<file path="src/rtl/vga_axil_pkg.sv">
// Shared AXI4-Lite types and helpers for the VGA register slave.
package vga_axil_pkg;

   localparam int AXIL_ADDR_W = 32;
   localparam int AXIL_DATA_W = 32;
   localparam int AXIL_STRB_W = 4;

   typedef logic [AXIL_ADDR_W-1:0] axil_addr_t;
   typedef logic [AXIL_DATA_W-1:0] axil_data_t;
   typedef logic [AXIL_STRB_W-1:0] axil_strb_t;

   typedef enum logic [1:0] {
      OKAY   = 2'b00,
      SLVERR = 2'b10
   } axil_resp_e;

   // Byte-lane merge: lane k takes new_v only where strb[k] is set.
   function automatic axil_data_t merge_strb(input axil_data_t old_v,
                                             input axil_data_t new_v,
                                             input axil_strb_t strb);
      axil_data_t res;
      res = old_v;
      for (int k = 0; k < AXIL_STRB_W; k++) begin
         if (strb[k]) begin
            res[8*k +: 8] = new_v[8*k +: 8];
         end else begin
            res[8*k +: 8] = old_v[8*k +: 8];
         end
      end
      return res;
   endfunction

endpackage

</file>
<file path="src/rtl/vga_axil_reg_bank.sv">
// Register storage: one byte-enabled write port, one combinational read port.
module vga_axil_reg_bank
   import vga_axil_pkg::*;
#(
   parameter int NUM_REGS = 4,
   parameter int IDX_W    = (NUM_REGS > 1) ? $clog2(NUM_REGS) : 1
)(
   input  logic             clk,
   input  logic             arst_n,
   input  logic             we,
   input  logic [IDX_W-1:0] widx,
   input  axil_data_t       wdata,
   input  axil_strb_t       wstrb,
   input  logic [IDX_W-1:0] ridx,
   output axil_data_t       rdata,
   output axil_data_t       regs_o [NUM_REGS]
);

   axil_data_t regs_r [NUM_REGS];

   // Storage update with per-byte enables.
   always_ff @(posedge clk or negedge arst_n) begin
      if (!arst_n) begin
         for (int i = 0; i < NUM_REGS; i++) begin
            regs_r[i] <= 32'h0000_0000;
         end
      end else begin
         for (int i = 0; i < NUM_REGS; i++) begin
            if (we && (widx == IDX_W'(i))) begin
               regs_r[i] <= merge_strb(regs_r[i], wdata, wstrb);
            end
         end
      end
   end

   // AND-OR read mux so out-of-range indices read as zero.
   always_comb begin
      rdata = 32'h0000_0000;
      for (int i = 0; i < NUM_REGS; i++) begin
         rdata = rdata | ({AXIL_DATA_W{ridx == IDX_W'(i)}} & regs_r[i]);
      end
   end

   assign regs_o = regs_r;

endmodule

</file>
<file path="src/rtl/vga_axil_slave.sv">
// AXI4-Lite slave exposing NUM_REGS control registers to the VGA core.
module vga_axil_slave
   import vga_axil_pkg::*;
#(
   parameter int NUM_REGS = 4
)(
   input  logic                   clk,
   input  logic                   arst_n,
   input  axil_addr_t             awaddr,
   input  logic                   awvalid,
   output logic                   awready,
   input  axil_data_t             wdata,
   input  logic [AXIL_STRB_W-1:0] wstrb,
   input  logic                   wvalid,
   output logic                   wready,
   output axil_resp_e             bresp,
   output logic                   bvalid,
   input  logic                   bready,
   input  axil_addr_t             araddr,
   input  logic                   arvalid,
   output logic                   arready,
   output axil_data_t             rdata,
   output axil_resp_e             rresp,
   output logic                   rvalid,
   input  logic                   rready,
   output axil_data_t             regs_o [NUM_REGS]
);

   localparam int IDX_W  = (NUM_REGS > 1) ? $clog2(NUM_REGS) : 1;
   localparam int WIDX_W = AXIL_ADDR_W - 2;
   localparam logic [WIDX_W-1:0] REG_LIMIT = WIDX_W'(NUM_REGS);

   logic              ready_en_r;
   logic              aw_full_r;
   logic [WIDX_W-1:0] aw_idx_r;
   logic              w_full_r;
   axil_data_t        w_data_r;
   axil_strb_t        w_strb_r;
   logic              bvalid_r;
   axil_resp_e        bresp_r;
   logic              rvalid_r;
   axil_data_t        rdata_r;
   axil_resp_e        rresp_r;

   logic              aw_hs_s;
   logic              w_hs_s;
   logic              ar_hs_s;
   logic              commit_s;
   logic              aw_in_range_s;
   logic              ar_in_range_s;
   logic [WIDX_W-1:0] ar_idx_s;
   axil_data_t        bank_rdata_s;
   logic              unused_s;

   // Byte-offset bits carry no meaning for word registers.
   assign unused_s      = ^{awaddr[1:0], araddr[1:0]};

   assign ar_idx_s      = araddr[AXIL_ADDR_W-1:2];
   assign aw_in_range_s = (aw_idx_r < REG_LIMIT);
   assign ar_in_range_s = (ar_idx_s < REG_LIMIT);

   assign awready  = ready_en_r && !aw_full_r;
   assign wready   = ready_en_r && !w_full_r;
   assign arready  = ready_en_r && (!rvalid_r || rready);
   assign aw_hs_s  = awvalid && awready;
   assign w_hs_s   = wvalid && wready;
   assign ar_hs_s  = arvalid && arready;
   // A pending B response blocks the next commit until it is accepted.
   assign commit_s = aw_full_r && w_full_r && !bvalid_r;

   assign bvalid = bvalid_r;
   assign bresp  = bresp_r;
   assign rvalid = rvalid_r;
   assign rdata  = rdata_r;
   assign rresp  = rresp_r;

   // Hold the ready outputs low until the first edge after reset release.
   always_ff @(posedge clk or negedge arst_n) begin
      if (!arst_n) begin
         ready_en_r <= 1'b0;
      end else begin
         ready_en_r <= 1'b1;
      end
   end

   // Independent AW and W slots, both freed when the write commits.
   always_ff @(posedge clk or negedge arst_n) begin
      if (!arst_n) begin
         aw_full_r <= 1'b0;
         aw_idx_r  <= {WIDX_W{1'b0}};
         w_full_r  <= 1'b0;
         w_data_r  <= 32'h0000_0000;
         w_strb_r  <= 4'h0;
      end else begin
         if (commit_s) begin
            aw_full_r <= 1'b0;
         end else if (aw_hs_s) begin
            aw_full_r <= 1'b1;
            aw_idx_r  <= awaddr[AXIL_ADDR_W-1:2];
         end
         if (commit_s) begin
            w_full_r <= 1'b0;
         end else if (w_hs_s) begin
            w_full_r <= 1'b1;
            w_data_r <= wdata;
            w_strb_r <= wstrb;
         end
      end
   end

   // Write response channel.
   always_ff @(posedge clk or negedge arst_n) begin
      if (!arst_n) begin
         bvalid_r <= 1'b0;
         bresp_r  <= OKAY;
      end else if (commit_s) begin
         bvalid_r <= 1'b1;
         bresp_r  <= aw_in_range_s ? OKAY : SLVERR;
      end else if (bvalid_r && bready) begin
         bvalid_r <= 1'b0;
      end
   end

   // Read data channel; sampling the bank here yields the pre-write value on a collision.
   always_ff @(posedge clk or negedge arst_n) begin
      if (!arst_n) begin
         rvalid_r <= 1'b0;
         rdata_r  <= 32'h0000_0000;
         rresp_r  <= OKAY;
      end else if (ar_hs_s) begin
         rvalid_r <= 1'b1;
         rdata_r  <= ar_in_range_s ? bank_rdata_s : 32'h0000_0000;
         rresp_r  <= ar_in_range_s ? OKAY : SLVERR;
      end else if (rvalid_r && rready) begin
         rvalid_r <= 1'b0;
      end
   end

   vga_axil_reg_bank #(
      .NUM_REGS (NUM_REGS),
      .IDX_W    (IDX_W)
   ) u_reg_bank (
      .clk    (clk),
      .arst_n (arst_n),
      .we     (commit_s && aw_in_range_s),
      .widx   (aw_idx_r[IDX_W-1:0]),
      .wdata  (w_data_r),
      .wstrb  (w_strb_r),
      .ridx   (ar_idx_s[IDX_W-1:0]),
      .rdata  (bank_rdata_s),
      .regs_o (regs_o)
   );

endmodule

</file>
<file path="config.mk">
export PLATFORM = asap7
export DESIGN_NAME = vga_axil_slave
export DESIGN_NICKNAME = d
export VERILOG_FILES = /design/src/rtl/vga_axil_pkg.sv /design/src/rtl/vga_axil_reg_bank.sv /design/src/rtl/vga_axil_slave.sv
export SDC_FILE = /design/constraint.sdc
export NUM_CORES = 1
export LEC_CHECK = 0
export ABC_AREA = 1
export BUFFER_PORTS_ARGS = -buffer_cell BUFx2_ASAP7_75t_R
export CAP_MARGIN = 20
export CORE_MARGIN = 1
export CORE_UTILIZATION = 57
export CORNER = TC
export CTS_CLUSTER_SIZE = 28
export DETAILED_ROUTE_END_ITERATION = 16
export GPL_TIMING_DRIVEN = 0
export PLACE_DENSITY = 0.83
export SYNTH_ARGS = -nofsm -noshare
export SYNTH_HDL_FRONTEND = slang
export SYNTH_SLANG_ARGS = --single-unit
</file>
<file path="constraint.sdc">
# times in ps, capacitances in fF
create_clock -name clk -period 320 [get_ports clk]
set_clock_uncertainty 15 [all_clocks]
set_input_delay 48 -clock clk [delete_from_list [all_inputs] [get_ports clk]]
set_output_delay 48 -clock clk [all_outputs]
set_load 2 [all_outputs]
</file>
==> metrics, run 1 <==
Crit. path cell count 9; Worst Setup SP aw_idx_r[2]; worst vdd ir 0.00447 V; Main synth FF type DFFASRHQNx1; GRT Util Overall 0.143; WS Path Type flop to flop; Final Setup Violations 41; ANT nets after route 0; WL/cell 2.31 um; max frequency 3090 MHz; Crit path required time ~380 ps; RSZ-0062 raised after global routing true; largest net degree at the start of global routing 81; most common cell after layout, fill and taps aside BUFx2; # port buffers ~270; async set-reset flop share out of synthesis 1.00; Vias/cell between 6 and 7; R2R setup slack -4 ps; footprint of the multi-input gates approximately 84 um^2; Min Clock Period, post-route 324 ps; CTS Sinks 233; area delta synth->final 34.5%; Seq/Total Area, Yosys 0.470; Min-Delay Path Class primary input to flop; TritonCTS clock tree built; Hold Violations, Final 0; routed via count 15100; P per Cell Area between 10000 and 15000 nW/um^2; WHS Path Cells 5; total core area approximately 320 um^2; reg2reg start aw_idx_r[2]; Mapped Cells 1252; DRC Markers 0; chip height 20.2 um; most frequent cells in the layout 586 x BUFx2, 234 x TIEHIx1, 233 x DFFASRHQNx1, 215 x NOR2x1, 209 x INVx1; Reg clk slew, reported paths 16 ps; Reg area 88.3 um^2; IO Pins 276; Crit path max-delay family simple AND/OR/NAND/NOR gates; worst slew pin tran 196 ps; Worst-Skew Late Latency approximately 100 ps; post-synth top area share 0.470; Max Cap Violations 0; detailed placer's ending HPWL 3390 um; diode count 0; Yosys reg bits roughly 230; Worst path max stage delay between 70 and 80 ps; clk buf depth 3; syn avg cell area ~0.15 um^2; WP buf/inv 2; fill count 1466; share of layout cells above drive strength 1 0.341; TritonRoute pass-1 iters 4; die width 20.2 um; first-pass GRT wire length 7440 um; Hold EP rresp[1]; post-synth top area cell DFFASRHQNx1; Worst Hold Launch araddr[23]; failing checks negative setup slack; total CTS buffers 28; Final Max Slew Viols 0; Root Buffer Master BUFx4; outcome finished with violations; WHS between 3 and 4 ps; Tot Pwr 2780 uW; die footprint between 400 and 500 um^2; H-tree Lvls 1; # rows 66; GRT overflow 0; WP data arrival 388 ps; Final WS setup -4.14 ps; Slew HR 0.388; Critical Path Start Type flop; Distinct cells, synth 27; worst path cell trace NAND2x1 -> NOR2x1 -> NAND2x1 -> NOR2x2 -> BUFx6f -> NAND3x2 -> BUFx6f -> NOR3x1 -> NOR2x1; reg2reg path depth 9; Initial Util 0.583; critical path's slowest cell DFFASRHQNx1; Ys Warns 1; Synth area leaders DFFASRHQNx1 47%, NOR3x1 11%, NOR2x1 10%; period utilisation layout 1.01; final WL 5110 um; routability-driven placement congestion ratio 0.595; Netlist Area Pre-Place between 150 and 200 um^2; Layout Nets 2169; Iteration-0 DRC Markers 303; R2R Path End u_reg_bank.regs_o[66]; crit-path max FO 10; Pleak roughly 0.19 uW; Place WS -22.6 ps; vias in the first global route 13600; crit end category flop
## final cells by class
class / count / area share
plain buffers: 87 / 0.0315
clock buffers: 51 / 0.0306
clock inverters: 1 / 0.000404
inverters: 213 / 0.0372
multi-input cells: 717 / 0.331
flip-flops and latches: 233 / 0.349
well taps: 132 / 0.0152
tie cells: 236 / 0.0408
repair buffers: 546 / 0.163
## worst register-to-register path: cells and delay by family (launching register included)
| kind | cells | stage delay [ps] |
|---|---|---|
| flip-flops | 1 | 71 |
| AND/OR/NAND/NOR | 7 | 155 |
| buffers and inverters | 2 | 62 |
## cells in the mapped netlist (4+ instances only)
cell / instances
BUFx4f: 13
DFFASRHQNx1: 233
NAND3x1: 4
NAND2x1: 52
NOR2x2: 5
INVx1: 209
OAI21x1: 33
AO22x1: 32
BUFx3: 12
BUFx2: 60
NOR3x1: 130
NOR2x1: 216
AO21x1: 68
AOI221x1: 32
AND2x2: 4
AOI21x1: 128
## registers in the layout, indices dropped and copies added (netlist names)
name,count
aw_full_r,1
aw_idx_r,30
bresp,1
bvalid,1
rdata,32
ready_en_r,1
rresp,1
rvalid,1
u_reg_bank.regs_o,128
w_data_r,32
w_full_r,1
w_strb_r,4
## metal layers
| metal | share of wire | global-route usage | up-vias | routed length, um |
|---|---|---|---|---|
| M7 | 0 | 0 | - | 0 |
| M6 | 0 | 0 | 0 | 0 |
| M5 | 0.042 | 0.0327 | 0 | 217 |
| M4 | 0.14 | 0.0410 | 221 | 697 |
| M3 | 0.51 | 0.302 | 1368 | 2600 |
| M2 | 0.31 | 0.327 | 8137 | 1600 |
| M1 | - | - | 5394 | - |
## power by group
part | internal [uW] | leakage (uW) | switching [uW] | total, uW
logic | 398 | 0.143 | 725 | 1120
clock network | 451 | 0.0104 | 314 | 765
registers | 767 | 0.0348 | 120 | 887
total | 1620 | 0.189 | 1160 | 2780
## worst max path at each step
stage | to | slack (ps)
finish | u_reg_bank.regs_o[66] | -4
detailed placement | u_reg_bank.regs_o[25] | -23
floorplan | u_reg_bank.regs_o[13] | 18
global placement | u_reg_bank.regs_o[41] | -165
CTS | u_reg_bank.regs_o[13] | -5
global route | u_reg_bank.regs_o[91] | -11
## through the flow
step	instance area [um^2]	util	cells	TNS, ps
floorplan	198	-	1486	0
global placement	222	0.687	1887	-37343
detailed placement	223	0.690	1889	-2424
CTS	248	0.770	2170	-109
global route	253	0.784	2216	-444
finish	253	0.784	2216	-59.6
## logic make-up after synthesis
group	synth area share
other cells	0.000466
compound gates	0.191
flops	0.470
simple gates	0.250
buf+inv	0.0885
## repair_timing
item / 4_1_cts / 5_1_grt
pin swaps: 4 / 16
cloned: 0 / 5
hold endpoints to repair: 161 / 26
setup buffers: 4 / 15
setup endpoints to repair: 150 / 136
hold buffers: 225 / 26
No activity file was read; power rests on OpenSTA's default activity.
==> inputs of run 2 (changes only) <==
Settings changed: ABC_AREA 1 to unset, CORE_UTILIZATION 57 to 54, PLACE_DENSITY 0.83 to 0.8.
==> run 2 against run 1 <==
  * The run still ends with negative setup slack unresolved
  * Sequential power decreased by 5.2%
  * Sequential share of layout area is 3.1 points higher
  * Via count down 6.1%
  * Fmax is 1.2% higher
  * Setup slack better by 3.7 ps
  * Routed wire length is 8.7% lower
  * Register-to-register slack better by 4 ps
  * Critical endpoint is now u_reg_bank.regs_o[37]
==> metrics, run 2 <==
outcome finished with violations; failing checks negative setup slack; area delta synth->final 34.9%; reg2reg start aw_idx_r[10]; Iteration-0 DRC Markers 302 (-0.33%); max frequency 3120 MHz (+1.2%); IO Pins 276 (unchanged); ANT nets after route 0 (unchanged); crit-path max FO 10 (unchanged); GRT Util Overall 0.142 (-0.00173); total CTS buffers 28 (unchanged); total core area 313 um^2 (-3.0%); Worst-Skew Late Latency 100 ps (about the same); Ys Warns 1 (unchanged); Final WS setup -0.412 ps (+3.73 ps); Initial Util 0.550 (-0.0326); Final Max Slew Viols 0 (unchanged); RSZ-0062 raised after global routing true; post-synth top area share 0.513 (+0.0431); Worst Hold Launch awaddr[30]; Crit path required time 383 ps (about the same); WHS Path Cells 5 (unchanged); reg2reg path depth 8 (-1); Post-DP Area 207 um^2 (-7.2%); placed insts 1831 (-3.1%); Min Clock Period, post-route 320 ps (-3.73 ps); Vias/cell 6.74 (-1.2%); WS Path Type flop to flop; Hold EP aw_idx_r[28]; Worst Setup SP aw_idx_r[10]; cell with the most instances after synthesis DFFASRHQNx1; chip height 19.9 um (-1.5%); WL M4 664 um (-4.7%); final WL 4670 um (-8.7%); DRC Markers 0 (unchanged); CTS Sinks 233 (unchanged); # port buffers 268 (-0.37%); max FFs per register 128 (unchanged); routed wl M3 2410 um (-7.3%); worst slew pin tran 140 ps (-56.1 ps); Hold Violations, Final 0 (unchanged); H-tree Lvls 1 (unchanged); crit end category flop; largest net degree at the start of global routing 86 (+6.2%); Distinct cells, synth 23 (-15%); period utilisation layout 1.00 (-0.0117); Pleak 0.184 uW (-2.4%); most common cell after layout, fill and taps aside BUFx2; Netlist Area Pre-Place 172 um^2 (-8.4%); Min-Delay Path Class primary input to flop; Final Setup Violations 6 (-85%); Synth area leaders DFFASRHQNx1 51%, OA21x2 9.6%, AOI21x1 8.8%; clk buf depth 3 (unchanged); die width 19.9 um (-1.5%); fin area 232 um^2 (-8.1%); Yosys reg bits 233 (unchanged); fill count 1520 (+3.7%); die footprint 394 um^2 (-3.0%); routed via count 14200 (-6.1%); WL/cell 2.22 um (-3.9%); final cell count without fillers 2106 (-5.0%); Reg clk slew, reported paths 17 ps (about the same); post-synth top area cell DFFASRHQNx1; TritonCTS clock tree built; WHS 3.88 ps (+0.249 ps); Tot Pwr 2520 uW (-9.1%); Synth top cells by count 233 x DFFASRHQNx1, 203 x INVx1, 162 x OA21x2; M2 WL 1400 um (-12%); R2R Path End u_reg_bank.regs_o[37]; Mapped Cells 1197 (-4.4%); # rows 65 (-1.5%); WP data arrival 384 ps (-4 ps); Layout Nets 2061 (-5.0%); Critical Path Start Type flop; Max Cap Violations 0 (unchanged); syn avg cell area 0.144 um^2 (-4.2%); most frequent cells in the layout 590 x BUFx2, 234 x TIEHIx1, 233 x DFFASRHQNx1, 201 x INVx1, 162 x OA21x2; first-pass GRT wire length 7060 um (-5.1%); async set-reset flop share out of synthesis 1.00 (unchanged); share of layout cells above drive strength 1 0.460 (+0.118); diode count 0 (unchanged); vias in the first global route 13300 (-2.1%); Root Buffer Master BUFx4; R2R setup slack -0.4 ps (+4 ps); Main synth FF type DFFASRHQNx1; Slew HR 0.563 (+0.175); worst vdd ir 0.00419 V (-6.3%); GRT overflow 0 (unchanged); routability-driven placement congestion ratio 0.595 (about the same); detailed placer's ending HPWL 3250 um (-4.3%); TritonRoute pass-1 iters 4 (unchanged); Seq/Total Area, Yosys 0.513 (+0.0431); P per Cell Area 10900 nW/um^2 (-1.0%)
## run 2: kinds of logic (layout without fill, tap and decap cells)
family | Yosys count | count (layout) | synth area share
flip-flops | 233 | 233 | 0.513
buffers and inverters | 313 | 858 | 0.102
other | 2 | 236 | 0.000508
AND/OR/NAND/NOR | 192 | 192 | 0.0998
AO/OA/AOI/OAI | 457 | 457 | 0.285
## run 2: final cells by class
type	count	area, um^2	area share
Sequential cell	233	88.3	0.380
Tie cell	236	10.3	0.0445
Timing Repair Buffer	494	37.0	0.159
Buffer	109	8.91	0.0384
Clock buffer	52	8.18	0.0352
Multi-Input combinational cell	649	66.8	0.288
Inverter	203	8.91	0.0384
Tap cell	130	3.79	0.0163
## run 2: critical path, cell delays in order (launching register included)
cell and delay (ps):
DFFASRHQNx1 66, AND4x1 38, NAND2x1 11, OR4x1 43
BUFx6f 25, BUFx6f 24, BUFx3 30, OA21x2 28
AOI21x1 12
## run 2: worst max path at each step
stage / cells past startpoint / slack [ps] / to
3_3_place_gp: 1 / -167 / u_reg_bank.regs_o[59]
2_1_floorplan: 8 / 2 / u_reg_bank.regs_o[10]
4_1_cts: 8 / 4 / rdata[12]
6_report: 8 / -0.4 / u_reg_bank.regs_o[37]
3_5_place_dp: 8 / -34 / u_reg_bank.regs_o[17]
5_1_grt: 8 / -6 / u_reg_bank.regs_o[30]
## run 2: layer usage
metal	global-route usage	share of wire	vias up
M3	0.316	0.52	1289
M6	0	0	0
M2	0.304	0.30	7544
M5	0.0316	0.042	0
M4	0.0385	0.14	218
M1	-	-	5143
M7	0	0	-
## run 2: per-stage QoR
stage,setup WS (ps),utilization,setup TNS [ps]
final,-0.412,0.742,-1.42
after global routing,-6.16,0.742,-246
after CTS,3.78,0.740,0
after detailed placement,-33.7,0.661,-2680
after global placement,-167,0.658,-38270
after floorplan,1.87,-,0
## run 2: power by group
| group | total, uW | internal (uW) | leakage, uW | switching [uW] |
|---|---|---|---|---|
| clock network | 789 | 480 | 0.0110 | 309 |
| logic | 894 | 412 | 0.138 | 482 |
| registers | 841 | 760 | 0.0348 | 80.7 |
| total | 2520 | 1650 | 0.184 | 872 |
## run 2: repair_timing
| action | 4_1_cts | 5_1_grt |
|---|---|---|
| endpoints found under the setup margin | 155 | 96 |
| hold buffers | 212 | 7 |
| setup buffers | 1 | 4 |
| hold endpoints to repair | 136 | 12 |
| pin swaps | 0 | 1 |
==> inputs of run 3 (changes only) <==
Settings changed: SETUP_SLACK_MARGIN set to 5.0.
==> run 3 against run 2 <==
  * The run now ends clean
  * Utilization rose by 0.29 points
  * Global-route usage decreased by 0.095 points
  * Non-clock buffer count increased by 11
  * Die area stayed put
  * Total power shrank 2.7%
  * First-iteration DRC count down 7.3%
  * Final cell count is 0.28% higher
  * Clock power decreased by 12%
  * Fmax up 1.0%
  * Routed wire length fell by 0.69%
  * Largest cell class unchanged
==> metrics, run 3 (same netlist as run 2, synthesis figures left out) <==
max FFs per register 128 (unchanged); P per Cell Area 10500 nW/um^2 (-3.0%); Slew HR 0.560 (-0.00282); Final WS setup 2.75 ps (+3.16 ps); ANT nets after route 0 (unchanged); Max Cap Violations 0 (unchanged); GRT overflow 0 (unchanged); WL/cell 2.19 um (-0.97%); Initial Util 0.550 (unchanged); Layout Nets 2071 (+0.49%); worst vdd ir 0.00424 V (+1.4%); # rows 65 (unchanged); crit end category flop; Final Setup Violations 0 (-6); Tot Pwr 2460 uW (-2.7%); first-pass GRT wire length 7030 um (-0.34%); Worst-Skew Late Latency 99 ps (about the same); Hold Violations, Final 0 (unchanged); H-tree Lvls 1 (unchanged); WP data arrival 377 ps (-6 ps); clk buf depth 3 (unchanged); Final Max Slew Viols 0 (unchanged); RSZ-0062 raised after global routing true; IO Pins 276 (unchanged); die width 19.9 um (unchanged); WHS 4.21 ps (+0.331 ps); outcome finished, final reports clean; routability-driven placement congestion ratio 0.585 (-1.8%); detailed placer's ending HPWL 3260 um (+0.28%); TritonCTS clock tree built; DRC Markers 0 (unchanged); max frequency 3150 MHz (+1.0%); routed via count 14300 (+0.52%); Reg clk slew, reported paths 17 ps (about the same); Min-Delay Path Class primary input to flop; CTS Sinks 233 (unchanged); Vias/cell 6.76 (+0.24%); most common cell after layout, fill and taps aside BUFx2; Root Buffer Master BUFx4; Iteration-0 DRC Markers 280 (-7.3%); most frequent cells in the layout 586 x BUFx2, 234 x TIEHIx1, 233 x DFFASRHQNx1, 201 x INVx1, 162 x OA21x2; Place WS -27.1 ps (+6.60 ps); vias in the first global route 13400 (+0.81%); WS Path Type flop to flop; Pleak 0.188 uW (+2.3%); worst slew pin tran 141 ps (+0.904 ps); diode count 0 (unchanged); total CTS buffers 27 (-3.6%); largest net degree at the start of global routing 86 (unchanged); Critical Path Start Type flop; final WL 4630 um (-0.69%); post-layout util 0.745 (+0.00289); chip height 19.9 um (unchanged); Min Clock Period, post-route 317 ps (-3.16 ps); die footprint 394 um^2 (unchanged); period utilisation layout 0.991 (-0.00989); TritonRoute pass-1 iters 6 (+2); crit-path max FO 10 (unchanged); share of layout cells above drive strength 1 0.462 (+0.00214); total core area 313 um^2 (unchanged); # port buffers 268 (unchanged); area delta synth->final 35.5%; Crit path required time 380 ps (-3 ps); GRT Util Overall 0.141 (-0.000950)
-- run 3: cell types whose count changed in the layout (fill, tap and decap cells not counted) --
cell / delta
BUFx12f: +6
BUFx3: +14
BUFx6f: +3
BUFx4f: -3
NOR2x1: -1
NOR2x2: +1
BUFx8: -10
BUFx2: -4
-- run 3: power breakdown --
group          internal (uW)  total, uW  switching [uW]
Sequential               760        833            72.6
Clock                    391        691             300
Combinational            435        933             498
-- run 3: metrics by stage --
step           std cells  cell area (um^2)  TNS, ps
2_1_floorplan       1431               182        0
3_3_place_gp        1829               206   -37235
3_5_place_dp        1831               207    -2461
4_1_cts             2102               231        0
5_1_grt             2112               233   -0.106
6_report            2112               233        0
-- run 3: final cells by class --
type                       count  area (um^2)
buffer                       109         9.97
clock buffer                  47         6.79
fill                        1558         79.6
inverter                     203         8.91
multi-input combinational    649         66.8
sequential                   233         88.3
tap                          130         3.79
tie                          236         10.3
timing repair buffer         505         38.2
-- run 3: what timing repair did --
item                       4_1_cts  5_1_grt
cloned                           0        4
hold endpoints to repair       142       11
setup buffers                   12        3
hold buffers                   213        3
setup endpoints to repair      158       80
pin swaps                        0        3
-- run 3: worst paths after layout --
kind | from | endpoint | slack [ps] | depth (start not counted)
max | aw_idx_r[26] | u_reg_bank.regs_o[49] | 3 | 8
min | wdata[30] | w_data_r[30] | 4 | 5
max reg2reg | aw_idx_r[26] | u_reg_bank.regs_o[49] | 3 | 8
min reg2reg | rdata[5] | rdata[5] | 41 | 1
max in group asynchronous | arst_n | u_reg_bank.regs_o[123] | 219 | 6
min in group asynchronous | arst_n | u_reg_bank.regs_o[76] | 13 | 6
-- run 3: metal layers --
layer	vias to the layer above	routed length (um)	track usage
M7	-	0	0
M6	0	1	0
M5	2	185	0.0319
M4	220	671	0.0415
M3	1247	2410	0.313
M2	7640	1370	0.299
M1	5159	-	-
-- run 3: worst max-delay path: stages (launching register included) --
cell,delay (ps)
DFFASRHQNx1,65
AND4x1,38
NAND3x1,12
OR4x1,45
BUFx6f,27
BUFx12f,23
BUFx12f,21
OA21x2,26
AOI21x1,13
